## src/rtl/hazard_detection.sv

```systemverilog
// Stall/flush controller for the five-stage WISC pipeline: resolves load-use, register-branch
// and data-cache-miss hazards that forwarding cannot cover, and counts stalled cycles.
module hazard_detection (
    input  logic        clk,
    input  logic        rst,
    input  logic        ID_EX_MemRead,
    input  logic        ID_EX_RegWrite,
    input  logic [3:0]  ID_EX_RegRd,
    input  logic [3:0]  IF_ID_RegRs,
    input  logic [3:0]  IF_ID_RegRt,
    input  logic        IF_ID_UsesRt,
    input  logic        IF_ID_MemWrite,
    input  logic        ID_BR,
    input  logic        ID_branch_taken,
    input  logic        ic_miss,
    input  logic        dc_miss,
    output logic        PC_write,
    output logic        IF_ID_write,
    output logic        IF_ID_flush,
    output logic        ID_EX_flush,
    output logic        pipe_freeze,
    output logic [15:0] stall_cycles
);

    typedef enum logic [1:0] {StRun, StBrWait, StDmiss} state_t;

    state_t      state_q, state_d, eff_state;
    logic        br_cnt_q, br_cnt_d;
    logic [15:0] stall_q;
    logic        rd_nz, rs_match, rt_match;
    logic        load_use, br_hazard;

    assign rd_nz     = (ID_EX_RegRd != 4'd0);
    assign rs_match  = (ID_EX_RegRd == IF_ID_RegRs);
    assign rt_match  = (ID_EX_RegRd == IF_ID_RegRt);

    // Store-data Rt is left to MEM-MEM forwarding, so it never causes a load-use stall.
    assign load_use  = ID_EX_MemRead & rd_nz &
                       (rs_match | (rt_match & IF_ID_UsesRt & ~IF_ID_MemWrite));
    assign br_hazard = ID_BR & ID_EX_RegWrite & rd_nz & rs_match;

    // Leaving DMISS behaves like the state the miss interrupted, so no bubble is added.
    always_comb begin
        eff_state = state_q;
        if (state_q == StDmiss) begin
            eff_state = br_cnt_q ? StBrWait : StRun;
        end
    end

    always_comb begin
        state_d     = StRun;
        br_cnt_d    = br_cnt_q;
        PC_write    = 1'b1;
        IF_ID_write = 1'b1;
        IF_ID_flush = 1'b0;
        ID_EX_flush = 1'b0;
        pipe_freeze = 1'b0;

        if (rst) begin
            PC_write    = 1'b0;
            IF_ID_write = 1'b0;
            IF_ID_flush = 1'b1;
            ID_EX_flush = 1'b1;
            br_cnt_d    = 1'b0;
        end else if (dc_miss) begin
            pipe_freeze = 1'b1;
            PC_write    = 1'b0;
            IF_ID_write = 1'b0;
            state_d     = StDmiss;
        end else if (eff_state == StBrWait) begin
            PC_write    = 1'b0;
            IF_ID_write = 1'b0;
            ID_EX_flush = 1'b1;
            br_cnt_d    = 1'b0;
        end else if (br_hazard) begin
            PC_write    = 1'b0;
            IF_ID_write = 1'b0;
            ID_EX_flush = 1'b1;
            if (ID_EX_MemRead) begin
                br_cnt_d = 1'b1;
                state_d  = StBrWait;
            end
        end else if (load_use) begin
            PC_write    = 1'b0;
            IF_ID_write = 1'b0;
            ID_EX_flush = 1'b1;
        end else if (ID_branch_taken) begin
            IF_ID_flush = 1'b1;
        end else if (ic_miss) begin
            PC_write    = 1'b0;
            IF_ID_flush = 1'b1;
        end
    end

    always_ff @(posedge clk or posedge rst) begin
        if (rst) begin
            state_q  <= StRun;
            br_cnt_q <= 1'b0;
            stall_q  <= 16'd0;
        end else begin
            state_q  <= state_d;
            br_cnt_q <= br_cnt_d;
            if (!PC_write && stall_q != 16'hFFFF) begin
                stall_q <= stall_q + 16'd1;
            end
        end
    end

    assign stall_cycles = stall_q;

endmodule

```

## config.mk

```make
export PLATFORM = ihp-sg13g2
export DESIGN_NAME = hazard_detection
export DESIGN_NICKNAME = d
export VERILOG_FILES = /design/src/rtl/hazard_detection.sv
export SDC_FILE = /design/constraint.sdc
export NUM_CORES = 1
export LEC_CHECK = 0
export BUFFER_PORTS_ARGS = -buffer_cell sg13g2_buf_2
export CORE_MARGIN = 20
export CORE_UTILIZATION = 40
export CTS_CLUSTER_DIAMETER = 30
export DETAILED_ROUTE_END_ITERATION = 10
export PLACE_DENSITY_LB_ADDON = 0.12
export SLEW_MARGIN = 20
export SYNTH_ARGS = -nofsm -noshare
export SYNTH_HDL_FRONTEND = slang
export SYNTH_SLANG_ARGS = --single-unit
export TNS_END_PERCENT = 1
```

## constraint.sdc

```tcl
create_clock -name clk -period 1.1 [get_ports clk]
set_input_delay 0.11 -clock clk [delete_from_list [all_inputs] [get_ports clk]]
set_output_delay 0.11 -clock clk [all_outputs]
set_load 0.05 [all_outputs]
```

### After elaboration in Yosys (flattened, before gate mapping)

Index checks and enable logic that the tools add are counted.
Widths: inputs -> output; s select.

* register bits: 19
* latch bits: 0
* RAM bits: 0
* memory bits (read-only): 0
* input port bits: 22
* output and inout bits: 21
* memories: 0

* add/subtract/negate cells: 1
* multipliers: 0
* div/mod/pow operators: 0
* $lt $le $gt $ge: 0
* eq/ne operators: 6
* shift operators: 0
* multiplexer cells: 38
* bitwise gates (word level): 9
* reduce and logical (&&, ||, !) cells: 6

Operators with widths (number)
* $mux 1: 35
* $add 16x1->16 const B: 1
* $ne 16x16->1 const B: 1
* $eq 4x4->1: 2
* $and 1x1->1: 7
* $mux 2: 3
* $reduce_bool 3->1: 2
* $reduce_bool 4->1: 1
* $reduce_and 3->1: 1
* $eq 2x1->1 const B: 1
* $eq 2x2->1 const B: 1
* $ne 2x2->1 const B: 1
* $logic_and 1x1->1: 1
* $logic_not 1->1: 1
* $not 1->1: 1
* $or 1x1->1: 1

### Longest topological paths before layout

Gate-level depths: netlist (run 1).

* depth in word-level cells: 12
* depth in mapped cells: 7
* gate-level depth less buffers: 5

### Least setup slack after synthesis (run 1)

OpenSTA, ideal clock, no wires.

* path type: reg2reg
* start: register stall_q[1] (netlist: stall_cycles[1])
* end: register stall_q[10] (netlist: stall_cycles[10])
* setup time: 132 ps
* data arrival time: 1158 ps
* required time: 968 ps
* path slack: -189 ps
* cell stages (with the launch flop): 7
* buffers on the path: 1
* path through: dfrbpq_1 -> and4_1 -> nand4_1 -> buf_4 -> nor2_2 -> or4_1 -> xnor2_1

* cells in the longest elaborated chain, start to end: 2
* elaborated cells between the ends (all ways): 3

RTL lines
* from (decl): line 29 `logic [15:0] stall_q;`
* from (signal assigned): line 104 `stall_q <= stall_q + 16'd1;`
* branches (longest 2 deep; another with $add 16x1->16)

Parallel ways; which one is timed is not known.
A chain may end at the register's enable or synchronous reset.

### Worst setup path in the final report (run 1)

* start: input port ID_EX_RegRd[2]
* end: output port IF_ID_flush

* cells in the longest elaborated chain, start to end: 10
* elaborated cells between the ends (all ways): 15

RTL lines
* from (decl): line 8 `input logic [3:0] ID_EX_RegRd,`
* $eq 4x4->1: line 35 `assign rt_match = (ID_EX_RegRd == IF_ID_RegRt);`
* $and 1x1->1 (2 in series): line 39 `(rs_match | (rt_match & IF_ID_UsesRt & ~IF_ID_MemWrite));`
* $or 1x1->1: line 39
* $and 1x1->1: line 38 `assign load_use = ID_EX_MemRead & rd_nz &`
* $mux 1: line 83 `end else if (load_use) begin`
* $mux 1 *: line 75 `end else if (br_hazard) begin`
* $mux 1 *: line 70 `end else if (eff_state == StBrWait) begin`
* $mux 1 *: line 65 `end else if (dc_miss) begin`
* $mux 1 *: line 59 `if (rst) begin`
* to (decl): line 19 `output logic IF_ID_flush,`

Mark *: on every way between the ends. The rest lies on a longest branch, timed or not.

==> results of run 1 <==
-- through the flow --
stage	cell area (µm²)	util [%]	setup TNS, ns	worst slack [ns]
after floorplan	2080	-	-0.292	-0.0713
after global placement	2630	54.0	-1.06	-0.0828
after detailed placement	2630	54.0	-1.66	-0.151
after CTS	2870	59.0	-0.0648	-0.0324
after global routing	2930	60.2	-1.14	-0.134
final	2930	60.2	-0.0789	-0.0439
-- worst max-delay path, cell delays in order --
cell and delay, ns:
buf_16 0.06, nor4_2 0.20, nor4_2 0.07, buf_1 0.07
a22oi_1 0.10, nand3_1 0.14, o21ai_1 0.12, buf_4 0.16
-- synthesized netlist by cell type (all sizes together), types with 4 or more instances --
library cell  instances
mux2                  5
xnor2                 5
dfrbpq               19
nand2b                4
nand4                 4
o21ai                 6
nor3                  8
nor4                  6
xor2                 12
inv                  10
nor2                  8
nand2                 8
-- repair_timing --
| action | CTS | global route |
|---|---|---|
| endpoints found under the setup margin | 7 | 20 |
| setup buffers | 4 | 0 |
| cloned | 0 | 0 |
| pin swaps | 8 | 8 |
| gates resized for setup | 12 | 7 |
-- registers in the layout (all words and copies together) (netlist names) --
signal and flops:
state_q 2, br_cnt_q 1, stall_cycles 16
-- power by group --
group,internal [mW],switching (mW)
clock network,0.190,0.168
registers,1.17,0.0704
logic,0.306,0.504
-- how the worst min path moves through the flow --
stage	slack (ns)	endpoint	from	cells past startpoint
2_1_floorplan	0.17	br_cnt_q	rst	1
3_3_place_gp	0.25	state_q[0]	dc_miss	2
3_5_place_dp	0.25	state_q[0]	dc_miss	2
4_1_cts	0.05	state_q[0]	dc_miss	2
5_1_grt	0.06	state_q[0]	dc_miss	2
6_report	0.05	state_q[0]	dc_miss	2
-- per-layer routing --
layer   global-route usage [%]  part of all wire, %
Metal2                    16.1                   64
Metal3                    6.92                   35
Metal4                       0                  1.2
Metal5                       0                    0
-- cell type report --
cell class                 count  area, µm²  share of cell area, %
clock buffer                   7       87.1                   2.97
clock inverter                 1       5.44                  0.186
inverter                      10       54.4                   1.86
multi-input combinational     84       1030                   35.1
sequential                    19        949                   32.4
timing repair buffer          74        806                   27.5
-- kinds of logic after synthesis --
| group | Yosys count | share of synthesized area, % |
|---|---|---|
| flops | 19 | 45.0 |
| simple gates | 50 | 26.2 |
| xor+xnor | 17 | 11.9 |
| buf+inv | 13 | 6.23 |
| compound gates | 12 | 6.23 |
| mux | 5 | 4.39 |
==> impl_metrics.toml, run 1 <==
[outcome]
status = "finished with violations"
violations = "negative setup slack"

[floorplan]
taps = 0
die_w_um = 112
core-area_mm2 = 0.00487
row_count = 18
initial_core_util_pct = 42.5
die_y_um = 112
num_io_pins = 43
die_area_mm2 = 0.0125

[power_and_ir_drop]
power_density_mw_per_mm2 = 822
p_total_mw = 2.41
leakage_nw = 140
vdd_ir_drop_max_mv = 7.60

[setup_path]
required_ns = 0.99
setup.worst_path.start = "ID_EX_RegRd[2]"
critPathMaxFanout = 3
startpoint_type = "primary input"
arrival_ns = 1.03
cp-end-kind = "output pin"
cp-endpoint = "IF_ID_flush"
r2r-end = "stall_cycles[3]"
crit_type = "in2out"
reg2reg_slack_ns = -0.02
reg2regPathDepth = 6
r2r-start = "stall_cycles[3]"

[drt]
dr_total_vias = 1048
initialDrtViolationCount = 41
vias_per_cell = 5.37
routedWlPerCell_um = 24.0
wl_metal2_um = 2970
routed-wl-metal4_um = 56
finalWirelength_um = 4680
postRouteAntennaNets = 0
dr.pass1.iters = 4
drc_errors = 0
metal3WireLength_um = 1650

[finish]
antennaDiodeCount = 0
instances_no_fill = 195
mostFrequentLayoutCells = "40 x buf_2, 25 x buf_1, 12 x xor2_1"
nets = 216
layout_commonest_cell = "buf_2"
area_growth_pct = 41.8
fill_cells = 272
layout-drive-gt1-share_pct = 39.5

[timing]
drv_fanout = 0
whs_ns = 0.0540
worst_pin_slew_ns = 0.226
grt_setup_unrepaired = "yes"
fmax_mhz = 874
slew_headroom_pct = 91.0
fin_ws_ns = -0.0439
hold_viol = 0
min_period_over_period_pct = 104
drv_slew = 0
min_period_ns = 1.14
setup_violations = 4
fin_skew_ns = 0.00540

[clocking]
htree_levels = 2
cts_tree = "built"
clock_latency_ns = 0.19
numCtsBuffers = 5
cts.path.max_buffers = 2
cts-root-buf = "buf_4"
ctsHoldBuffers = 0
clk_pin_slew_ns = 0.04
cts_sinks = 19

[global_routing]
grt_pass1_wl_um = 7200
grt-ovfl-total = 0
grt_pass1_vias = 1109
grt_start_max_net_pins = 9
gr-usage-all-layers_pct = 5.43
antenna_found_initial = 0

[yosys]
avgSynthCellArea_um2 = 17.8
synth_top_cell_area_share_pct = 45.0
synth.distinct_cells = 29
synthCells = 116
syn_area_mm2 = 0.00207
yosysSeqAreaShare_pct = 45.0
synth-seq-cells = 19
yosys_warnings = 1
synth_top_area_cell = "dfrbpq_1"
synth_fp_nets = 138
synthTopCellsByArea = "dfrbpq_1 45%, xor2_1 8.4%, mux2_1 4.4%"
synth_top_flop_cell = "dfrbpq_1"

[flow_run]
cap_violations = 0

[hold_path]
min_path_type = "in2reg"

[placed_design]
gp_congestion = 0.488
io_buffers = 42
dp_hpwl_um = 3700
placedCellCount = 183
Note: power is estimated with default switching activity, not from simulation.
==> run 2: changes to the inputs <==
--- a/config.mk
+++ b/config.mk
@@ -5,6 +5,7 @@
 export SDC_FILE = /design/constraint.sdc
 export NUM_CORES = 1
 export LEC_CHECK = 0
+export ABC_AREA = 1
 export BUFFER_PORTS_ARGS = -buffer_cell sg13g2_buf_2
 export CORE_MARGIN = 20
 export CORE_UTILIZATION = 40
==> run 2 against run 1 <==
Effect of this change:
- the run still ends with negative setup slack unresolved
- via count increased by 22%
- sequential power shrank 9%
- core utilization up 0.57 points
- routed wire length is 2.8% higher
- clock-buffer cell count down 2
- largest cell class unchanged
- highest routed layer is now Metal5
==> impl_metrics.toml, run 2 <==
[clocking]
numCtsBuffers = 5
htree_levels = 2
cts.path.max_buffers = 2
cts-root-buf = "buf_4"
cts_sinks = 19
cts_tree = "built"
clk_pin_slew_ns = 0.04
ctsHoldBuffers = 0
clock_latency_ns = 0.18

[timing]
drv_slew = 0
worst_pin_slew_ns = 0.229
min_period_ns = 1.45
drv_fanout = 0
hold_viol = 0
setup_violations = 19
fin_skew_ns = 0.00196
slew_headroom_pct = 90.9
fin_ws_ns = -0.347
fmax_mhz = 691
grt_setup_unrepaired = "yes"
min_period_over_period_pct = 132

[yosys]
synth_fp_nets = 176
yosysSeqAreaShare_pct = 43.0
yosysMostFrequentCell = "nand3_1"
synth_top_cell_area_share_pct = 43.0
synth.distinct_cells = 20
yosys_warnings = 1
synthCells = 154
avgSynthCellArea_um2 = 14.0
synth_top_area_cell = "dfrbpq_1"
synth-seq-cells = 19
ys_top_cells_by_count = "35 x nand3_1, 22 x nand2_1, 19 x dfrbpq_1, 15 x inv_1, 9 x nor2_1"
synthTopCellsByArea = "dfrbpq_1 43%, nand3_1 15%, nand2_1 7.4%"
synth_top_flop_cell = "dfrbpq_1"
syn_area_mm2 = 0.00216

[finish]
nets = 267
mostFrequentLayoutCells = "42 x buf_2, 37 x buf_1, 35 x nand3_1"
layout-drive-gt1-share_pct = 28.7
multiInputGateArea_mm2 = 0.00113
area_growth_pct = 39.5
register_area_um2 = 938
stdcell_area_mm2 = 0.00302
fill_cells = 295
antennaDiodeCount = 0
largest_register_ffs = 16
layout_commonest_cell = "buf_2"
final_util_pct = 60.8

[floorplan]
row_count = 18
core-area_mm2 = 0.00496
num_io_pins = 43
taps = 0
die_w_um = 114
die_area_mm2 = 0.0129
initial_core_util_pct = 43.6
die_y_um = 114

[power_and_ir_drop]
sequentialPowerShare_pct = 53.0
p_int_mw = 1.52
vdd_ir_drop_max_mv = 9.37
p_switching_mw = 0.615
power_density_mw_per_mm2 = 706
clock_power_share_pct = 15.0
power_frac_comb_pct = 32.1
leakage_nw = 135
p_sw_share_pct = 28.9

[flow_run]
cap_violations = 0

[drt]
routed-wl-metal4_um = 53
dr.pass1.iters = 4
vias_per_cell = 5.25
metal3WireLength_um = 2140
dr_total_vias = 1281
finalWirelength_um = 4810
routedWlPerCell_um = 19.7
initialDrtViolationCount = 70
postRouteAntennaNets = 0
drc_errors = 0
wl_metal2_um = 2610

[setup_path]
arrival_ns = 1.51
startpoint_type = "register"
path_cells = "nand2_2 -> nor3_2 -> nand4_1 -> nor3_2 -> nand4_1 -> nor2_1 -> nand3_1 -> nand2_1 -> buf_4 -> nand3_1 -> nand2_1"
critPathSlowestCell = "nand4_1"
required_ns = 1.17
slowest_delay_ns = 0.20
critPathMaxFanout = 8
crit_type = "reg2reg"
cp-end-kind = "register"

[global_routing]
grt_pass1_vias = 1362
antenna_found_initial = 0
grt_pass1_wl_um = 8130
gr-usage-all-layers_pct = 5.72
grt_start_max_net_pins = 9
grt-ovfl-total = 0

[outcome]
status = "finished with violations"
violations = "negative setup slack"

[placed_design]
place_area_mm2 = 0.00289
io_buffers = 42
gp_congestion = 0.558
pre_cts_ws_ns = -0.339
dp_hpwl_um = 4030

[hold_path]
min_path_type = "in2reg"
[run 2: cell count changes after synthesis, sizes merged, moves of 3 or more]
cell	change
a21oi	+7
and4	-3
inv	+5
mux2	-5
nand2	+16
nand3	+33
nor2b	+5
nor4	-5
xor2	-5
[run 2: worst paths after layout]
kind	cells after the start	slack [ns]	startpoint	end
max in group asynchronous	3	0.57	rst	stall_cycles[15]
worst max register to register	11	-0.35	stall_cycles[1]	stall_cycles[8]
worst min-delay path	2	0.08	dc_miss	state_q[0]
worst max-delay path	11	-0.35	stall_cycles[1]	stall_cycles[8]
min in group asynchronous	2	0.23	rst	state_q[0]
worst min register to register	2	0.33	stall_cycles[12]	stall_cycles[12]
[run 2: repair_timing]
action	CTS	global route
resized for setup	9	1
setup buffers	0	1
pin swaps	1	1
setup endpoints to repair	19	20
[run 2: kinds of logic (layout without fill, tap and decap cells)]
family,count (synthesis),after routing,synth area share [%]
compound gates,14,14,6.21
xor+xnor,14,14,9.40
buf+inv,19,109,5.62
flops,19,19,43.0
simple gates,88,88,35.7
[run 2: per-layer routing]
metal   vias up  global-route usage [%]  part of all wire [%]
Metal5        -                       0                  0.12
Metal3       22                    8.69                    44
Metal4        2                       0                   1.1
Metal2      547                    15.0                    54
Metal1      710                       -                     -
[run 2: worst max-delay path: cells and delay by family, from the launching register on]
family,cells,cell delay (ns)
buffers and inverters,1,0.12
DFF,1,0.19
and+or+nand+nor,10,1.02
[run 2: final cells by class]
type                            count  area share (%)
Multi-Input combinational cell    116            37.3
Clock buffer                        5            2.41
Timing Repair Buffer               88            26.2
Sequential cell                    19            31.1
Inverter                           15            2.83
Clock inverter                      1           0.180
[run 2: power by group through the flow]
| stage | clock (mW) | combinational, mW | sequential, mW |
|---|---|---|---|
| floorplan | 0 | 0.229 | 1.33 |
| global placement | 0 | 0.668 | 1.13 |
| detailed placement | 0 | 0.677 | 1.14 |
| CTS | 0.330 | 0.689 | 1.13 |
| global route | 0.364 | 0.750 | 1.13 |
| finish | 0.319 | 0.683 | 1.13 |
[run 2: stage by stage]
step           instances  hold slack, ns  power, mW  TNS [ns]
2_1_floorplan        154           0.176       1.56     -9.89
3_3_place_gp         237           0.266       1.80     -4.00
3_5_place_dp         237           0.269       1.81     -5.08
4_1_cts              243          0.0736       2.15     -5.06
5_1_grt              244          0.0730       2.25     -8.20
6_report             244          0.0809       2.13     -5.09
==> run 3: changes to the inputs <==
--- a/config.mk
+++ b/config.mk
@@ -6,7 +6,7 @@
 export NUM_CORES = 1
 export LEC_CHECK = 0
 export ABC_AREA = 1
-export BUFFER_PORTS_ARGS = -buffer_cell sg13g2_buf_2
+export BUFFER_PORTS_ARGS = -buffer_cell sg13g2_buf_4
 export CORE_MARGIN = 20
 export CORE_UTILIZATION = 40
 export CTS_CLUSTER_DIAMETER = 30
==> run 3 against run 2 <==
Effect of this change:
- the flow still finishes with violations (negative setup slack)
- global-route usage increased by 0.26 points
- routed wire length rose by 6.4%
- power increased by 4.5%
- register-to-register slack better by 0.04 ns
- final area is 7.6% higher
- die area unchanged
- clock-buffer cell count is 2 higher
- first-iteration DRC count is 8.6% higher
- clock power up 10%
- sequential share of layout area is 2.2 points lower
==> impl_metrics.toml, run 3 (same netlist as run 2, synthesis figures left out) <==
[setup_path]
setup.worst_path.start = "stall_cycles[0]"
reg2reg_slack_ns = -0.31
crit_type = "reg2reg"
critPathMaxFanout = 8
r2r-end = "stall_cycles[9]"
reg2regPathDepth = 11
r2r-start = "stall_cycles[0]"
required_ns = 1.17
cp-endpoint = "stall_cycles[9]"
startpoint_type = "register"
cp-end-kind = "register"
arrival_ns = 1.47

[power_and_ir_drop]
sequentialPowerShare_pct = 50.8
p_switching_mw = 0.635
power_density_mw_per_mm2 = 686
vdd_ir_drop_max_mv = 7.12
p_total_mw = 2.23
p_sw_share_pct = 28.5
clock_power_share_pct = 15.8
power_frac_comb_pct = 33.4
leakage_nw = 129
p_int_mw = 1.59

[finish]
layout-drive-gt1-share_pct = 29.3
nets = 267
largest_register_ffs = 16
area_growth_pct = 50.1
mostFrequentLayoutCells = "50 x buf_4, 38 x buf_1, 35 x nand3_1"
layout_commonest_cell = "buf_4"
antennaDiodeCount = 0

[timing]
slew_headroom_pct = 91.4
drv_fanout = 0
fin_ws_ns = -0.306
drv_slew = 0
setup_violations = 19
min_period_ns = 1.41
fin_skew_ns = 0.00306
hold_viol = 0
whs_ns = 0.0775
min_period_over_period_pct = 128
grt_setup_unrepaired = "yes"
worst_pin_slew_ns = 0.216
fmax_mhz = 711

[clocking]
cts_tree = "built"
cts.path.max_buffers = 2
cts_sinks = 19
numCtsBuffers = 5
htree_levels = 2
cts-root-buf = "buf_4"
clock_latency_ns = 0.19
clk_pin_slew_ns = 0.04
ctsHoldBuffers = 0
cts_setup_buffers = 0

[drt]
dr.pass1.iters = 4
vias_per_cell = 5.28
drc_errors = 0
metal3WireLength_um = 2190
wl_metal2_um = 2870
routed-wl-metal4_um = 48
postRouteAntennaNets = 0
routedWlPerCell_um = 20.8
finalWirelength_um = 5120
dr_total_vias = 1298
initialDrtViolationCount = 76

[outcome]
violations = "negative setup slack"
status = "finished with violations"

[global_routing]
grt_pass1_vias = 1400
grt-ovfl-total = 0
grt_start_max_net_pins = 9
grt_pass1_wl_um = 8530
antenna_found_initial = 0
gr-usage-all-layers_pct = 5.98

[floorplan]
die_w_um = 114
taps = 0
core-area_mm2 = 0.00496
die_area_mm2 = 0.0129
initial_core_util_pct = 43.6
row_count = 18
die_y_um = 114
num_io_pins = 43

[hold_path]
min_path_type = "in2reg"
min-delay-start = "dc_miss"
hold_depth = 2

[placed_design]
io_buffers = 42
gp_congestion = 0.560
dp_hpwl_um = 4240

[flow_run]
cap_violations = 0
==> run 3: changes by cell type in the layout (fill, tap and decap cells not counted) <==
cell	before	now
buf_1	37	38
inv_2	2	1
nor3_2	4	5
inv_4	0	1
buf_2	42	6
nor3_1	3	2
buf_4	13	50
==> run 3: power by group through the flow <==
stage	clock [mW]	combinational (mW)	sequential [mW]
6_report	0.352	0.743	1.13
5_1_grt	0.399	0.806	1.14
4_1_cts	0.362	0.754	1.13
3_5_place_dp	0	0.741	1.14
3_3_place_gp	0	0.732	1.13
2_1_floorplan	0	0.229	1.33
==> run 3: what timing repair did <==
action                                  4_1_cts  5_1_grt
endpoints found under the setup margin       19       20
resized for setup                             6        2
pin swaps                                     6        4
cloned                                        0        0
==> run 3: metal layers <==
layer | global-route usage, % | part of all wire [%]
Metal2 | 15.6 | 56
Metal5 | 0 | 0.29
Metal4 | 0 | 0.94
Metal3 | 9.15 | 43
==> run 3: layout make-up <==
class	instances	area, µm²
sequential	19	938
fill	269	1720
inverter	15	88.9
timing repair buffer	88	992
multi-input combinational	116	1130
clock inverter	1	5.44
clock buffer	7	87.1
==> run 3: how the worst min path moves through the flow <==
stage                             to
after floorplan           state_q[0]
after global placement    state_q[0]
after detailed placement  state_q[0]
after CTS                 state_q[0]
after global routing      state_q[0]
final                     state_q[0]
==> run 3: worst max-delay path: stages (launching register included) <==
cell and delay, ns:
dfrbpq_2 0.20, nand2_2 0.05, nor3_2 0.08, nand4_1 0.15, nor3_2 0.11, nand4_1 0.18, nor2_1 0.12, nand3_1 0.10
nand2_2 0.05, buf_4 0.11, nand3_1 0.08, nand2_1 0.06
==> run 3: stage by stage <==
stage,util [%],TNS (ns),instance area (µm²),setup slack [ns],std cells
CTS,65.2,-4.85,3240,-0.310,246
detailed placement,62.8,-4.90,3120,-0.309,238
finish,65.4,-4.84,3250,-0.306,246
global placement,62.8,-3.92,3120,-0.253,238
global route,65.4,-7.70,3250,-0.476,246
floorplan,-,-9.89,2180,-0.649,154
